$ cat src/rtl/pe_feeder_pkg.sv
// -----------------------------------------------------------------------------
// pe_feeder_pkg
// Shared definitions for the pe_dot_feeder operand sequencer.
//   state_t    : sequencer states (WARM, IDLE, RUN, DRAIN, DONE)
//   PE_LAT     : cycles between issuing a pair and seeing it in the PE output
//   LAT_CNT_W  : width of the counter that times WARM and DRAIN
//   LAT_LAST   : terminal value of that counter
//   LAT_ONE    : increment constant sized to the counter
// -----------------------------------------------------------------------------
package pe_feeder_pkg;

  localparam int PE_LAT    = 3;
  localparam int LAT_CNT_W = $clog2(PE_LAT);

  localparam logic [LAT_CNT_W-1:0] LAT_LAST = LAT_CNT_W'(PE_LAT - 1);
  localparam logic [LAT_CNT_W-1:0] LAT_ONE  = LAT_CNT_W'(1);

  typedef enum logic [2:0] {
    WARM,   // post-reset settle time, operands held at zero
    IDLE,   // waiting for a job start
    RUN,    // issuing pairs from the operand FIFO
    DRAIN,  // waiting for the last pair to reach the PE output
    DONE    // result presented, waiting for the consumer
  } state_t;

endpackage

$ cat src/rtl/operand_fifo.sv
// -----------------------------------------------------------------------------
// operand_fifo
// Synchronous FIFO holding {activation, weight} pairs for the sequencer.
// Pointers carry one extra wrap bit so that equal indices can be told apart
// as either empty (same wrap) or full (opposite wrap).
//
// Ports
//   clock    in   rising-edge clock
//   reset    in   synchronous active-high flush
//   push     in   write wr_data (ignored when full)
//   wr_data  in   WIDTH-bit entry
//   pop      in   advance the head (ignored when empty)
//   rd_data  out  head entry, valid whenever empty is low
//   full     out  no free entry
//   empty    out  no stored entry
// -----------------------------------------------------------------------------
module operand_fifo #(
  parameter int WIDTH = 16,
  parameter int DEPTH = 4
) (
  input  logic             clock,
  input  logic             reset,
  input  logic             push,
  input  logic [WIDTH-1:0] wr_data,
  input  logic             pop,
  output logic [WIDTH-1:0] rd_data,
  output logic             full,
  output logic             empty
);

  localparam int AW    = $clog2(DEPTH);
  localparam int PTR_W = AW + 1;

  localparam logic [PTR_W-1:0] PTR_ONE = PTR_W'(1);

  logic [WIDTH-1:0] mem [DEPTH];
  logic [PTR_W-1:0] wr_ptr;
  logic [PTR_W-1:0] rd_ptr;
  logic             do_push;
  logic             do_pop;

  assign do_push = push && !full;
  assign do_pop  = pop && !empty;

  // NOTE: clocked state is updated with non-blocking assignments so every
  // register samples the values from before the edge, independent of the
  // order in which the simulator runs the always_ff blocks.
  always_ff @(posedge clock) begin
    if (reset) begin
      wr_ptr <= '0;
      rd_ptr <= '0;
    end else begin
      if (do_push) wr_ptr <= wr_ptr + PTR_ONE;
      if (do_pop)  rd_ptr <= rd_ptr + PTR_ONE;
    end
  end

  // NOTE: the storage array has no reset; resetting the pointers already
  // makes every entry unreachable, and a reset-free array maps onto plain
  // RAM/register-file cells instead of individually resettable flops.
  always_ff @(posedge clock) begin
    if (do_push && !reset) mem[wr_ptr[AW-1:0]] <= wr_data;
  end

  assign rd_data = mem[rd_ptr[AW-1:0]];
  assign empty   = (wr_ptr == rd_ptr);
  assign full    = (wr_ptr[AW] != rd_ptr[AW]) &&
                   (wr_ptr[AW-1:0] == rd_ptr[AW-1:0]);

endmodule

$ cat src/rtl/pe_dot_feeder.sv
// -----------------------------------------------------------------------------
// pe_dot_feeder
// Operand sequencer for one MAC processing element. Buffers incoming
// activation/weight pairs, issues a job's worth of them to the PE one per
// cycle (zeros whenever nothing is issued), and returns the job's dot product
// as the PE output after the job minus the PE output before it, so the PE
// accumulator never has to be cleared.
//
// Ports
//   i_clock         in   rising-edge clock
//   i_reset         in   synchronous active-high reset
//   i_start         in   job start, honoured only in IDLE
//   i_len           in   pairs in the job, sampled with i_start
//   i_valid         in   operand pair offered
//   i_activation    in   activation operand
//   i_weight        in   weight operand
//   o_ready         out  operand FIFO has room (low during reset)
//   o_activation    out  registered activation to the PE
//   o_weight        out  registered weight to the PE
//   i_pe_output     in   PE accumulator value
//   o_result        out  dot product of the last completed job
//   o_result_valid  out  result held until i_result_ready
//   i_result_ready  in   consumer accepts the result
//   o_busy          out  high in every state but IDLE
// -----------------------------------------------------------------------------
module pe_dot_feeder
  import pe_feeder_pkg::*;
#(
  parameter int BW    = 8,
  parameter int DEPTH = 4,
  parameter int LEN_W = 8
) (
  input  logic              i_clock,
  input  logic              i_reset,
  input  logic              i_start,
  input  logic [LEN_W-1:0]  i_len,
  input  logic              i_valid,
  input  logic [BW-1:0]     i_activation,
  input  logic [BW-1:0]     i_weight,
  output logic              o_ready,
  output logic [BW-1:0]     o_activation,
  output logic [BW-1:0]     o_weight,
  input  logic [2*BW-1:0]   i_pe_output,
  output logic [2*BW-1:0]   o_result,
  output logic              o_result_valid,
  input  logic              i_result_ready,
  output logic              o_busy
);

  localparam int RW = 2 * BW;

  localparam logic [LEN_W-1:0] LEN_ONE = LEN_W'(1);

  state_t               state;
  state_t               state_next;

  logic [LEN_W-1:0]     remaining;
  logic [LAT_CNT_W-1:0] lat_cnt;
  logic                 lat_done;
  logic [RW-1:0]        base;

  logic                 push;
  logic                 pop;
  logic                 fifo_full;
  logic                 fifo_empty;
  logic [2*BW-1:0]      fifo_rd_data;
  logic [BW-1:0]        fifo_activation;
  logic [BW-1:0]        fifo_weight;

  logic                 start_job;
  logic                 last_issue;

  // ---------------------------------------------------------------------------
  // Operand buffer
  // ---------------------------------------------------------------------------
  operand_fifo #(
    .WIDTH (2 * BW),
    .DEPTH (DEPTH)
  ) u_fifo (
    .clock   (i_clock),
    .reset   (i_reset),
    .push    (push),
    .wr_data ({i_activation, i_weight}),
    .pop     (pop),
    .rd_data (fifo_rd_data),
    .full    (fifo_full),
    .empty   (fifo_empty)
  );

  assign {fifo_activation, fifo_weight} = fifo_rd_data;

  // Shared timer for WARM and DRAIN: both last PE_LAT cycles.
  assign lat_done   = (lat_cnt == LAT_LAST);
  assign start_job  = (state == IDLE) && i_start;
  // The pop that hands out the final pair of the job.
  assign last_issue = pop && (remaining == LEN_ONE);

  // ---------------------------------------------------------------------------
  // FSM: state register
  // ---------------------------------------------------------------------------
  always_ff @(posedge i_clock) begin
    if (i_reset) state <= WARM;
    else         state <= state_next;
  end

  // ---------------------------------------------------------------------------
  // FSM: next-state logic
  // ---------------------------------------------------------------------------
  // NOTE: state_next gets its default before the case so that every path
  // through this block assigns it; a missed path would otherwise infer a latch.
  always_comb begin
    state_next = state;
    case (state)
      WARM:  if (lat_done) state_next = IDLE;
      IDLE: begin
        if (i_start) state_next = (i_len == '0) ? DONE : RUN;
      end
      RUN:   if (last_issue) state_next = DRAIN;
      DRAIN: if (lat_done) state_next = DONE;
      DONE:  if (i_result_ready) state_next = IDLE;
      default: state_next = WARM;
    endcase
  end

  // ---------------------------------------------------------------------------
  // FSM: outputs and FIFO handshake
  // ---------------------------------------------------------------------------
  // o_ready is held low while reset is asserted so nothing is accepted into a
  // FIFO that is being flushed; otherwise it only reflects fullness.
  always_comb begin
    o_ready        = !fifo_full && !i_reset;
    push           = i_valid && !fifo_full && !i_reset;
    pop            = (state == RUN) && !fifo_empty;
    o_busy         = (state != IDLE);
    o_result_valid = (state == DONE);
  end

  // ---------------------------------------------------------------------------
  // WARM / DRAIN timer
  // ---------------------------------------------------------------------------
  // Counts 0..PE_LAT-1 while waiting and rests at zero otherwise, so it is
  // already cleared when RUN hands over to DRAIN.
  always_ff @(posedge i_clock) begin
    if (i_reset) begin
      lat_cnt <= '0;
    end else if ((state == WARM || state == DRAIN) && !lat_done) begin
      lat_cnt <= lat_cnt + LAT_ONE;
    end else begin
      lat_cnt <= '0;
    end
  end

  // ---------------------------------------------------------------------------
  // Job bookkeeping: remaining pair count and the PE baseline
  // ---------------------------------------------------------------------------
  // Bubbles (RUN with an empty FIFO) leave remaining untouched, so a job always
  // issues exactly i_len pairs no matter how the operands trickle in.
  always_ff @(posedge i_clock) begin
    if (i_reset) begin
      remaining <= '0;
      base      <= '0;
    end else if (start_job) begin
      remaining <= i_len;
      base      <= i_pe_output;
    end else if (pop) begin
      remaining <= remaining - LEN_ONE;
    end
  end

  // ---------------------------------------------------------------------------
  // Operand registers to the PE: the popped pair, or zeros
  // ---------------------------------------------------------------------------
  always_ff @(posedge i_clock) begin
    if (i_reset) begin
      o_activation <= '0;
      o_weight     <= '0;
    end else if (pop) begin
      o_activation <= fifo_activation;
      o_weight     <= fifo_weight;
    end else begin
      o_activation <= '0;
      o_weight     <= '0;
    end
  end

  // ---------------------------------------------------------------------------
  // Result register
  // ---------------------------------------------------------------------------
  // On the last DRAIN cycle the final pair has just reached i_pe_output. The
  // modular subtraction is exact even when the accumulator wrapped during the
  // job, since the dot product itself is only kept modulo 2^RW.
  always_ff @(posedge i_clock) begin
    if (i_reset) begin
      o_result <= '0;
    end else if (start_job && (i_len == '0)) begin
      o_result <= '0;
    end else if ((state == DRAIN) && lat_done) begin
      o_result <= i_pe_output - base;
    end
  end

endmodule
$ cat config.mk
export PLATFORM = ihp-sg13g2
export DESIGN_NAME = pe_dot_feeder
export DESIGN_NICKNAME = d
export VERILOG_FILES = /design/src/rtl/pe_feeder_pkg.sv /design/src/rtl/operand_fifo.sv /design/src/rtl/pe_dot_feeder.sv
export SDC_FILE = /design/constraint.sdc
export NUM_CORES = 1
export LEC_CHECK = 0
export BUFFER_PORTS_ARGS = -buffer_cell sg13g2_buf_1
export CAP_MARGIN = 20
export CELL_PAD_IN_SITES_DETAIL_PLACEMENT = 1
export CELL_PAD_IN_SITES_GLOBAL_PLACEMENT = 1
export CORE_ASPECT_RATIO = 1.4
export CORE_UTILIZATION = 25
export CTS_CLUSTER_DIAMETER = 120
export CTS_CLUSTER_SIZE = 7
export DETAILED_ROUTE_END_ITERATION = 10
export HOLD_SLACK_MARGIN = 0.08
export PLACE_DENSITY_LB_ADDON = 0.1
export SYNTH_ARGS = -nofsm -noshare
export SYNTH_HDL_FRONTEND = slang
export SYNTH_SLANG_ARGS = --single-unit
$ cat constraint.sdc
create_clock -name i_clock -period 3.2 [get_ports i_clock]
set_clock_uncertainty 0.2 [all_clocks]
set_input_delay 0.96 -clock i_clock [delete_from_list [all_inputs] [get_ports i_clock]]
set_output_delay 0.96 -clock i_clock [all_outputs]
set_load 0.1 [all_outputs]
==> flow_summary_export.csv, run 1 <==
group,metric,value,unit
finish,utilization,0.320,
setup_path,crit_path_max_fanout,4,
timing,fin_crit,2.64,ns
die,initial_core_util,0.255,
timing,report.final.setup_viol,0,
timing,drv_fanout,1,
detailed_routing,vias,4729,
detailed_routing,wl_per_cell,27.7,um
grt,grt_util_metal3,0.0784,
clock_tree,clk_pin_slew,0.02,ns
die,num_rows,67,
finish,final_cells,867,
placement,dp.cells,814,
finish,fillers,3276,
timing,fin_setup_tns,0,ns
grt,antenna_found_initial,0,
clock_tree,insertion_delay,0.37,ns
timing,max_freq,379,MHz
die,fp.dieW,219,um
power_and_ir_drop,fin_total_pwr,5.22,mW
power_and_ir_drop,power.density,352,nW/um2
die,num_io_pins,80,
setup_path,crit_path_max_incr_delay,0.24,ns
detailed_routing,firstDrtPassIters,4,
placement,port-buffer-count,79,
timing,slew_headroom,0.828,
setup_path,cp-end-kind,"primary output",
finish,drive_above_1_share,0.0634,
die,die_area,64000,um2
timing,maxSlewViolCount,0,
grt,use_metal2,0.138,
finish,register_area,6420,um2
timing,tightestPinTransition,0.432,ns
setup_path,slowest_stage,"buf_4",
clock_tree,cts_buffers,49,
grt,busiest_layer,"Metal2",
setup_path,path_cells,"buf_1 -> a21oi_1 -> buf_4",
yosys,yosys_register_bits,131,
die,core_area,46400,um2
clock_tree,post_cts_resized,0,
detailed_routing,routed_wl,24.0,mm
grt,grt_usage,0.0524,
yosys,syn_inst,608,
die,die_y,293,um
grt,grt_overflow,0,
yosys,synth_flop_cell,"dfrbpq_1",
finish,num_antenna_cells,0,
placement,hpwl,18.3,mm
finish,syn2layout_area_growth,25.3,%
clock_tree,cts_max_path_buffers,3,
finish,nets,911,
yosys,syn-cell-area,11800,um2
detailed_routing,remaining_drc_errors,0,
run_status,violations,"max-fanout violations",
clock_tree,clock-sinks,131,
grt,use_metal4,0,
detailed_routing,first_iter_violations,127,
setup_path,cp-start-kind,"input pin",
yosys,ys_types,34,
flow_run,maxCapViolCount,0,
grt,grt_max_degree,17,
power_and_ir_drop,peakVddDrop,0.00558,V
run_status,outcome,"complete, but fails checks",
setup_path,required,2.04,ns
timing,finalCritPeriodShare,0.826,
hold_path,hold_class,"flop to flop",
clock_tree,cts_tree,"done",
clock_tree,cts-root-buf,"buf_8",
timing,hold_viol,0,
detailed_routing,ant_nets,0,
die,tap_cells,0,
finish,multi_input_area,4970,um2
timing,rsz0062_at_grt,"false",
yosys,yosysWarnings,1,
setup_path,crit_arrival,1.48,ns
grt,grt_pass1_wl,37.8,mm
power_and_ir_drop,p_leak,1980,nW
detailed_routing,via_per_inst,5.45,
placement,routabilityCongestion,0.466,
setup_path,crit_type,"input pin to primary output",
finish,final_cell_mix,"131 x dfrbpq_1, 131 x tiehi, 116 x buf_1, 68 x nand2_1, 65 x mux2_1",
grt,first_global_vias,5364,
yosys,avgSynthCellArea,19.5,um2
clock_tree,htree_levels,5,
yosys,ys_seq_area_frac,0.542,
-- path summary, 6_finish.rpt --
kind | startpoint | endpoint | slack (ns) | cells after the start
worst max-delay path | i_reset | o_ready | 0.56 | 3
worst min-delay path | o_result[4]$_SDFFE_PP0P_ | o_result[4]$_SDFFE_PP0P_ | 0.09 | 2
worst max register to register | u_fifo.rd_ptr[0]$_SDFFE_PP0P_ | o_activation[7]$_SDFF_PP0_ | 1.02 | 6
worst min register to register | o_result[4]$_SDFFE_PP0P_ | o_result[4]$_SDFFE_PP0P_ | 0.09 | 2
-- worst max-delay path, delay by kind of cell --
| kind | cells | cell delay [ns] |
|---|---|---|
| AO/OA/AOI/OAI | 1 | 0.18 |
| buffers and inverters | 2 | 0.33 |
-- sequential cells by signal (all words and copies together) (netlist names) --
name and cells:
u_fifo.rd_ptr 3, o_activation 8, base 16, remaining 8
state 3, u_fifo.wr_ptr 3, o_result 16, u_fifo.mem 64
lat_cnt 2, o_weight 8
-- logic make-up after synthesis --
group           after synthesis  synth area share
buf+inv                      60            0.0375
other cells                   1          0.000613
simple gates                224             0.163
mux                          81             0.151
xor+xnor                     31            0.0380
compound gates               80            0.0683
flops                       131             0.542
-- final cells by class --
class	instances	share of cell area
tie cells	131	0.0641
inverters	19	0.00697
clock buffers	49	0.101
flip-flops and latches	131	0.433
clock inverters	3	0.00110
repair buffers	118	0.0588
multi-input cells	416	0.335
-- stage by stage --
| step | hold slack, ns | setup slack (ns) | instance area [um2] |
|---|---|---|---|
| floorplan | 0.0377 | 0.263 | 12800 |
| global placement | 0.0544 | 0.402 | 13300 |
| detailed placement | 0.0664 | 0.335 | 13300 |
| CTS | 0.0905 | 0.519 | 14800 |
| global route | 0.112 | 0.463 | 14800 |
| finish | 0.0873 | 0.558 | 14800 |
-- cells in the mapped netlist (all sizes together), types with 9 or more instances --
| cell | number | area, um2 |
|---|---|---|
| inv | 19 | 103 |
| nor3 | 15 | 136 |
| nor2b | 18 | 167 |
| a21oi | 40 | 368 |
| and2 | 27 | 245 |
| nand2 | 69 | 504 |
| a221oi | 9 | 131 |
| xnor2 | 13 | 189 |
| buf | 41 | 341 |
| nand3 | 13 | 118 |
| nor2 | 34 | 247 |
| nand2b | 19 | 178 |
| o21ai | 20 | 181 |
| mux4 | 16 | 610 |
| mux2 | 65 | 1180 |
| xor2 | 18 | 261 |
| dfrbpq | 131 | 6420 |
-- power by group --
| group | total [mW] | internal [mW] | switching (mW) |
|---|---|---|---|
| Combinational | 0.514 | 0.252 | 0.262 |
| Sequential | 2.61 | 2.52 | 0.0873 |
| Clock | 2.10 | 1.48 | 0.619 |
| Total | 5.22 | 4.25 | 0.969 |
-- routing by layer --
layer / part of all wire / vias to the layer above / wire length (um)
Metal1: - / 2601 / -
Metal2: 0.59 / 2120 / 14100
Metal3: 0.41 / 8 / 9890
Metal4: 0.00067 / 0 / 16
Metal5: 0 / - / 0
-- repair_timing --
item	4_1_cts	5_1_grt
hold endpoints to repair	1	0
hold buffers	1	0
setup buffers	0	0
Power figures use the tool's default switching activity.
==> run 2, diff against run 1 <==
--- a/config.mk
+++ b/config.mk
@@ -5,6 +5,7 @@
 export SDC_FILE = /design/constraint.sdc
 export NUM_CORES = 1
 export LEC_CHECK = 0
+export ABC_AREA = 1
 export BUFFER_PORTS_ARGS = -buffer_cell sg13g2_buf_1
 export CAP_MARGIN = 20
 export CELL_PAD_IN_SITES_DETAIL_PLACEMENT = 1
==> constraint.sdc (replaced) <==
create_clock -name i_clock -period 2.7 [get_ports i_clock]
set_clock_uncertainty 0.2 [all_clocks]
set_input_delay 0.81 -clock i_clock [delete_from_list [all_inputs] [get_ports i_clock]]
set_output_delay 0.81 -clock i_clock [all_outputs]
set_load 0.1 [all_outputs]
==> run 2 against run 1 <==
Effect of this change:
- the run still ends with max-fanout violations unresolved
- clock power increased by 19%
- sequential share of layout area increased by 0.52 points
- setup slack got worse by 0.097 ns
- largest cell class unchanged
- highest routed layer unchanged
==> flow_summary_export.csv, run 2 <==
group,metric,value,unit
detailed_routing,metal3_length,10.1,mm
die,die_y,288,um
yosys,yosys_register_bits,131,
yosys,syn_inst,710,
die,num_rows,66,
timing,finalCritPeriodShare,0.829,
finish,largest_reg_flops,64,
finish,utilization,0.326,
detailed_routing,ant_nets,0,
clock_tree,cts_setup_buffers,0,
timing,tightestPinTransition,0.432,ns
yosys,yosysWarnings,1,
detailed_routing,remaining_drc_errors,0,
clock_tree,clk_pin_slew,0.02,ns
grt,first_global_vias,5684,
yosys,post-synth-top-area-fraction,0.562,
timing,maxSlewViolCount,0,
finish,drive_above_1_share,0.0846,
die,fp.dieW,216,um
die,die_area,62100,um2
setup_path,reg2reg_depth,21,
hold_path,hold_depth,2,
grt,grt_pass1_wl,37.3,mm
clock_tree,cts_max_path_buffers,3,
detailed_routing,wl_per_cell,24.2,um
yosys,yosys.area.top_type,"dfrbpq_1",
yosys,ys_types,26,
setup_path,cp-end-kind,"primary output",
yosys,synth_flop_cell,"dfrbpq_1",
yosys,ys_top_cells_by_count,"131 x dfrbpq_1, 90 x o21ai_1, 88 x nand2_1",
timing,fin_setup_tns,0,ns
timing,drv_fanout,1,
hold_path,min_to,"u_fifo.mem[0][14]$_DFFE_PP_",
setup_path,r2r_start,"base[0]$_SDFFE_PP0P_",
run_status,violations,"max-fanout violations",
timing,fin_crit,2.24,ns
clock_tree,clock-sinks,131,
hold_path,hold_class,"flop to flop",
finish,syn2layout_area_growth,28.4,%
clock_tree,post_cts_resized,0,
setup_path,crit_path_max_incr_delay,0.15,ns
die,initial_core_util,0.254,
flow_run,maxCapViolCount,0,
timing,report.final.setup_viol,0,
placement,hpwl,18.6,mm
detailed_routing,firstDrtPassIters,4,
detailed_routing,first_iter_violations,116,
clock_tree,postCtsHoldBufs,2,
detailed_routing,wl_metal4,92,um
finish,num_antenna_cells,0,
timing,max_freq,447,MHz
setup_path,crit_path_max_fanout,3,
setup_path,crit_type,"input pin to primary output",
setup_path,cp-start-kind,"input pin",
yosys,synthTopCellsByArea,"dfrbpq_1 56%, o21ai_1 7.2%, a21oi_1 6.8%, nand2_1 5.6%, nand2b_1 3.3%",
grt,grt_overflow,0,
power_and_ir_drop,power.density,435,nW/um2
detailed_routing,routed_wl,24.0,mm
power_and_ir_drop,p_leak,1880,nW
placement,port-buffer-count,79,
die,num_io_pins,80,
hold_path,hold_path_startpoint,"u_fifo.mem[0][14]$_DFFE_PP_",
clock_tree,cts-root-buf,"buf_8",
setup_path,worst-r2r-setup-slack,0.85,ns
yosys,syn-cell-area,11400,um2
setup_path,crit_arrival,1.23,ns
placement,routabilityCongestion,0.467,
power_and_ir_drop,peakVddDrop,0.00769,V
finish,fillers,3262,
finish,final_cell_mix,"131 x dfrbpq_1, 131 x tiehi, 129 x buf_1, 90 x o21ai_1, 88 x nand2_1",
grt,grt_usage,0.0534,
timing,slew_headroom,0.828,
run_status,outcome,"complete, but fails checks",
detailed_routing,vias,5194,
yosys,avgSynthCellArea,16.1,um2
clock_tree,insertion_delay,0.37,ns
detailed_routing,via_per_inst,5.23,
setup_path,r2r-end,"o_result[14]$_SDFFE_PP0P_",
die,tap_cells,0,
die,core_area,44900,um2
timing,hold_viol,0,
detailed_routing,wl_metal2,13.8,mm
clock_tree,htree_levels,5,
setup_path,slowest_stage,"and2_1",
grt,antenna_found_initial,0,
timing,rsz0062_at_grt,"false",
setup_path,path_cells,"buf_1 -> inv_1 -> and2_1 -> buf_8",
yosys,synth_most_common_cell,"dfrbpq_1",
yosys,ys_seq_area_frac,0.562,
setup_path,required,1.69,ns
grt,grt_max_degree,17,
finish,nets,1037,
clock_tree,cts_tree,"done",
clock_tree,cts_buffers,49,
-- run 2: logic make-up after synthesis --
group | after synthesis | share of synthesized area
AOI/OAI and AO/OA | 204 | 0.167
xor gates and xnor gates | 24 | 0.0305
buffers and inverters | 97 | 0.0542
DFF | 131 | 0.562
other | 1 | 0.000636
and+or+nand+nor | 253 | 0.185
-- run 2: per-stage QoR --
step	power [mW]	cells	hold slack [ns]	worst slack, ns	area [um2]
2_1_floorplan	3.69	840	0.0440	0.265	12400
3_3_place_gp	3.90	939	0.0640	0.142	13100
3_5_place_dp	3.90	939	0.0673	0.111	13100
4_1_cts	6.45	993	0.0872	0.428	14700
5_1_grt	6.67	993	0.103	0.335	14700
6_report	6.37	993	0.0860	0.461	14700
-- run 2: worst max-delay path by stage --
stage               slack, ns                   from                           to  cells past startpoint
floorplan                0.27                i_reset  u_fifo.mem[3][12]$_DFFE_PP_                     11
detailed placement       0.11         i_pe_output[0]    o_result[14]$_SDFFE_PP0P_                     20
CTS                      0.43                i_reset                      o_ready                      4
global route             0.33  state[0]$_SDFFE_PP0P_                       o_busy                      4
finish                   0.46                i_reset                      o_ready                      4
global placement         0.14         i_pe_output[0]    o_result[14]$_SDFFE_PP0P_                     20
-- run 2: worst max-delay path, delay by kind of cell --
family                 cells  cell delay (ns)
buffers and inverters      3             0.27
and+or+nand+nor            1             0.15
-- run 2: final cells by class --
class,instances,area (um2),area share
Clock buffer,49,1500,0.103
Inverter,63,359,0.0245
Timing Repair Buffer,135,1040,0.0709
Tie cell,131,951,0.0649
Sequential cell,131,6420,0.438
Multi-Input combinational cell,481,4370,0.298
Clock inverter,3,16.3,0.00111
-- run 2: power by group --
group	internal (mW)	total, mW	switching (mW)
combinational	0.298	0.778	0.480
clock	1.76	2.49	0.732
sequential	3.00	3.10	0.102
total	5.06	6.37	1.31
-- run 2: layer usage --
| metal | vias to the layer above | share of wire | GRT usage |
|---|---|---|---|
| Metal5 | - | 0 | 0 |
| Metal4 | 0 | 0.0038 | 0 |
| Metal3 | 14 | 0.42 | 0.0822 |
| Metal2 | 2278 | 0.58 | 0.136 |
| Metal1 | 2902 | - | - |
==> run 3, diff against run 2 <==
--- a/config.mk
+++ b/config.mk
@@ -5,7 +5,7 @@
 export SDC_FILE = /design/constraint.sdc
 export NUM_CORES = 1
 export LEC_CHECK = 0
-export ABC_AREA = 1
+export ABC_AREA = 0
 export BUFFER_PORTS_ARGS = -buffer_cell sg13g2_buf_1
 export CAP_MARGIN = 20
 export CELL_PAD_IN_SITES_DETAIL_PLACEMENT = 1
==> constraint.sdc (replaced) <==
create_clock -name i_clock -period 2.28 [get_ports i_clock]
set_clock_uncertainty 0.2 [all_clocks]
set_input_delay 0.684 -clock i_clock [delete_from_list [all_inputs] [get_ports i_clock]]
set_output_delay 0.684 -clock i_clock [all_outputs]
set_load 0.1 [all_outputs]
==> run 3 against run 2 <==
Effect of this change:
- the run still ends with max-fanout violations unresolved
- global-route usage grew 0.052 points
- highest routed layer unchanged
- register-to-register slack lost 0.52 ns
- flip-flop and latch count is the same
==> flow_summary_export.csv, run 3 (same netlist as run 1, synthesis figures left out) <==
group,metric,value,unit
power_and_ir_drop,switching_share,0.187,
die,initial_core_util,0.255,
grt,use_metal2,0.144,
power_and_ir_drop,p_switching,1.38,mW
finish,largest_reg_flops,64,
timing,report.final.setup_viol,0,
timing,max_freq,463,MHz
run_status,outcome,"complete, but fails checks",
power_and_ir_drop,pwr-share-comb,0.102,
placement,routabilityCongestion,0.466,
detailed_routing,metal3_length,10.1,mm
power_and_ir_drop,power.density,487,nW/um2
setup_path,crit_path_max_fanout,6,
clock_tree,cts-root-buf,"buf_8",
grt,antenna_found_initial,0,
detailed_routing,remaining_drc_errors,0,
hold_path,hold_class,"flop to flop",
setup_path,crit_arrival,1.27,ns
grt,use_metal4,0,
detailed_routing,wl_metal2,14.8,mm
placement,port-buffer-count,79,
finish,syn2layout_area_growth,27.7,%
grt,grt_usage,0.0539,
die,tap_cells,0,
clock_tree,cts_setup_buffers,0,
finish,nets,943,
die,die_y,293,um
setup_path,crit_type,"flop to primary output",
die,num_rows,67,
placement,dp.cells,846,
grt,first_global_vias,5494,
finish,drive_above_1_share,0.0734,
grt,grt_util_metal3,0.0788,
run_status,violations,"max-fanout violations",
grt,grt_max_degree,17,
detailed_routing,first_iter_violations,161,
placement,pre_cts_ws,-0.131,ns
clock_tree,cts_buffers,49,
setup_path,slowest_stage,"buf_1",
grt,grt_pass1_wl,39.0,mm
finish,final_cells,899,
detailed_routing,vias,4868,
finish,layout_commonest_cell,"buf_1",
clock_tree,cts_max_path_buffers,3,
power_and_ir_drop,pwr-share-clk,0.401,
clock_tree,clock-sinks,131,
flow_run,maxCapViolCount,0,
power_and_ir_drop,intPower,5.99,mW
placement,dpl_cell_area,13600,um2
die,fp.dieW,219,um
power_and_ir_drop,p_leak,1960,nW
clock_tree,clk_pin_slew,0.03,ns
timing,finalCritPeriodShare,0.947,
detailed_routing,wl_per_cell,27.8,um
detailed_routing,wl_metal4,170,um
detailed_routing,via_per_inst,5.41,
timing,tightestPinTransition,0.430,ns
setup_path,cp-end-kind,"primary output",
finish,design_area,15100,um2
clock_tree,insertion_delay,0.37,ns
finish,num_antenna_cells,0,
timing,slew_headroom,0.828,
timing,fin_crit,2.16,ns
timing,hold_viol,0,
detailed_routing,routed_wl,25.0,mm
die,core_area,46400,um2
grt,busiest_layer,"Metal2",
timing,rsz0062_at_grt,"false",
clock_tree,cts_tree,"done",
setup_path,path_cells,"inv_1 -> nor3_1 -> buf_1",
setup_path,required,1.40,ns
setup_path,crit_path_max_incr_delay,0.39,ns
setup_path,cp-start-kind,"flop",
placement,hpwl,19.4,mm
timing,maxSlewViolCount,0,
grt,grt_overflow,0,
power_and_ir_drop,p_seq_frac,0.497,
detailed_routing,firstDrtPassIters,4,
finish,final_cell_mix,"139 x buf_1, 131 x dfrbpq_1, 131 x tiehi, 68 x nand2_1, 65 x mux2_1",
timing,drv_fanout,1,
die,die_area,64000,um2
power_and_ir_drop,peakVddDrop,0.00529,V
die,num_io_pins,80,
clock_tree,htree_levels,5,
timing,timing.final.ws_setup,0.121,ns
detailed_routing,ant_nets,0,
==> run 3: cell types whose count changed in the layout (fill, tap and decap cells not counted), moves of 12 or more <==
cell and delta:
o21ai_1 -70, mux2_1 +65, a21oi_1 -48, inv_1 -39, and2_1 +24, nand2b_1 -24, a22oi_1 -20, nand2_1 -20
nand2_2 -20, nand3_1 -18, mux4_1 +16, xor2_1 +13, nor2b_1 +12
==> run 3: power by group through the flow <==
stage               clock network [mW]  logic [mW]  registers [mW]
detailed placement                   0       0.743            3.69
floorplan                            0       0.559            3.64
CTS                               3.03       0.757            3.66
global placement                     0       0.727            3.67
finish                            2.96       0.751            3.66
global route                      3.16       0.833            3.69
==> run 3: per-stage QoR <==
stage	hold slack (ns)	setup TNS, ns	utilization	power [mW]
after global placement	0.0529	-0.180	0.292	4.40
after global routing	0.113	0	0.326	7.68
final	0.0909	0	0.326	7.37
after detailed placement	0.0656	-0.484	0.292	4.43
after floorplan	0.0377	0	-	4.20
after CTS	0.0938	0	0.326	7.45
==> run 3: critical path: cells and delay by family (launching register included) <==
family,cells,cell delay (ns)
buffers and inverters,2,0.48
flip-flops,1,0.25
AND/OR/NAND/NOR,1,0.17
==> run 3: worst paths after layout <==
path         slack, ns  cells after the start                           from                         end
max reg2reg       0.33                      7  u_fifo.rd_ptr[1]$_SDFFE_PP0P_  u_fifo.mem[0][5]$_DFFE_PP_
max               0.12                      3          state[2]$_SDFFE_PP0P_              o_result_valid
min               0.09                      2       o_result[6]$_SDFFE_PP0P_    o_result[6]$_SDFFE_PP0P_
min reg2reg       0.09                      2       o_result[6]$_SDFFE_PP0P_    o_result[6]$_SDFFE_PP0P_
==> run 3: routing by layer <==
metal | up-vias | share of wire
Metal1 | 2668 | -
Metal4 | 0 | 0.0068
Metal3 | 34 | 0.40
Metal5 | - | 0
Metal2 | 2166 | 0.59
==> run 3: what timing repair did <==
item                                    in CTS  in global routing
endpoints found under the hold margin        1                  0
resized for setup                            0                  1
hold buffers                                 1                  0
endpoints found under the setup margin       0                  1
==> run 3: area by class of cell <==
cell class,instances,area [um2]
fill,3303,31300
sequential,131,6420
multi-input combinational,416,4980
clock buffer,49,1500
timing repair buffer,150,1150
tie,131,951
inverter,19,103
clock inverter,3,16.3
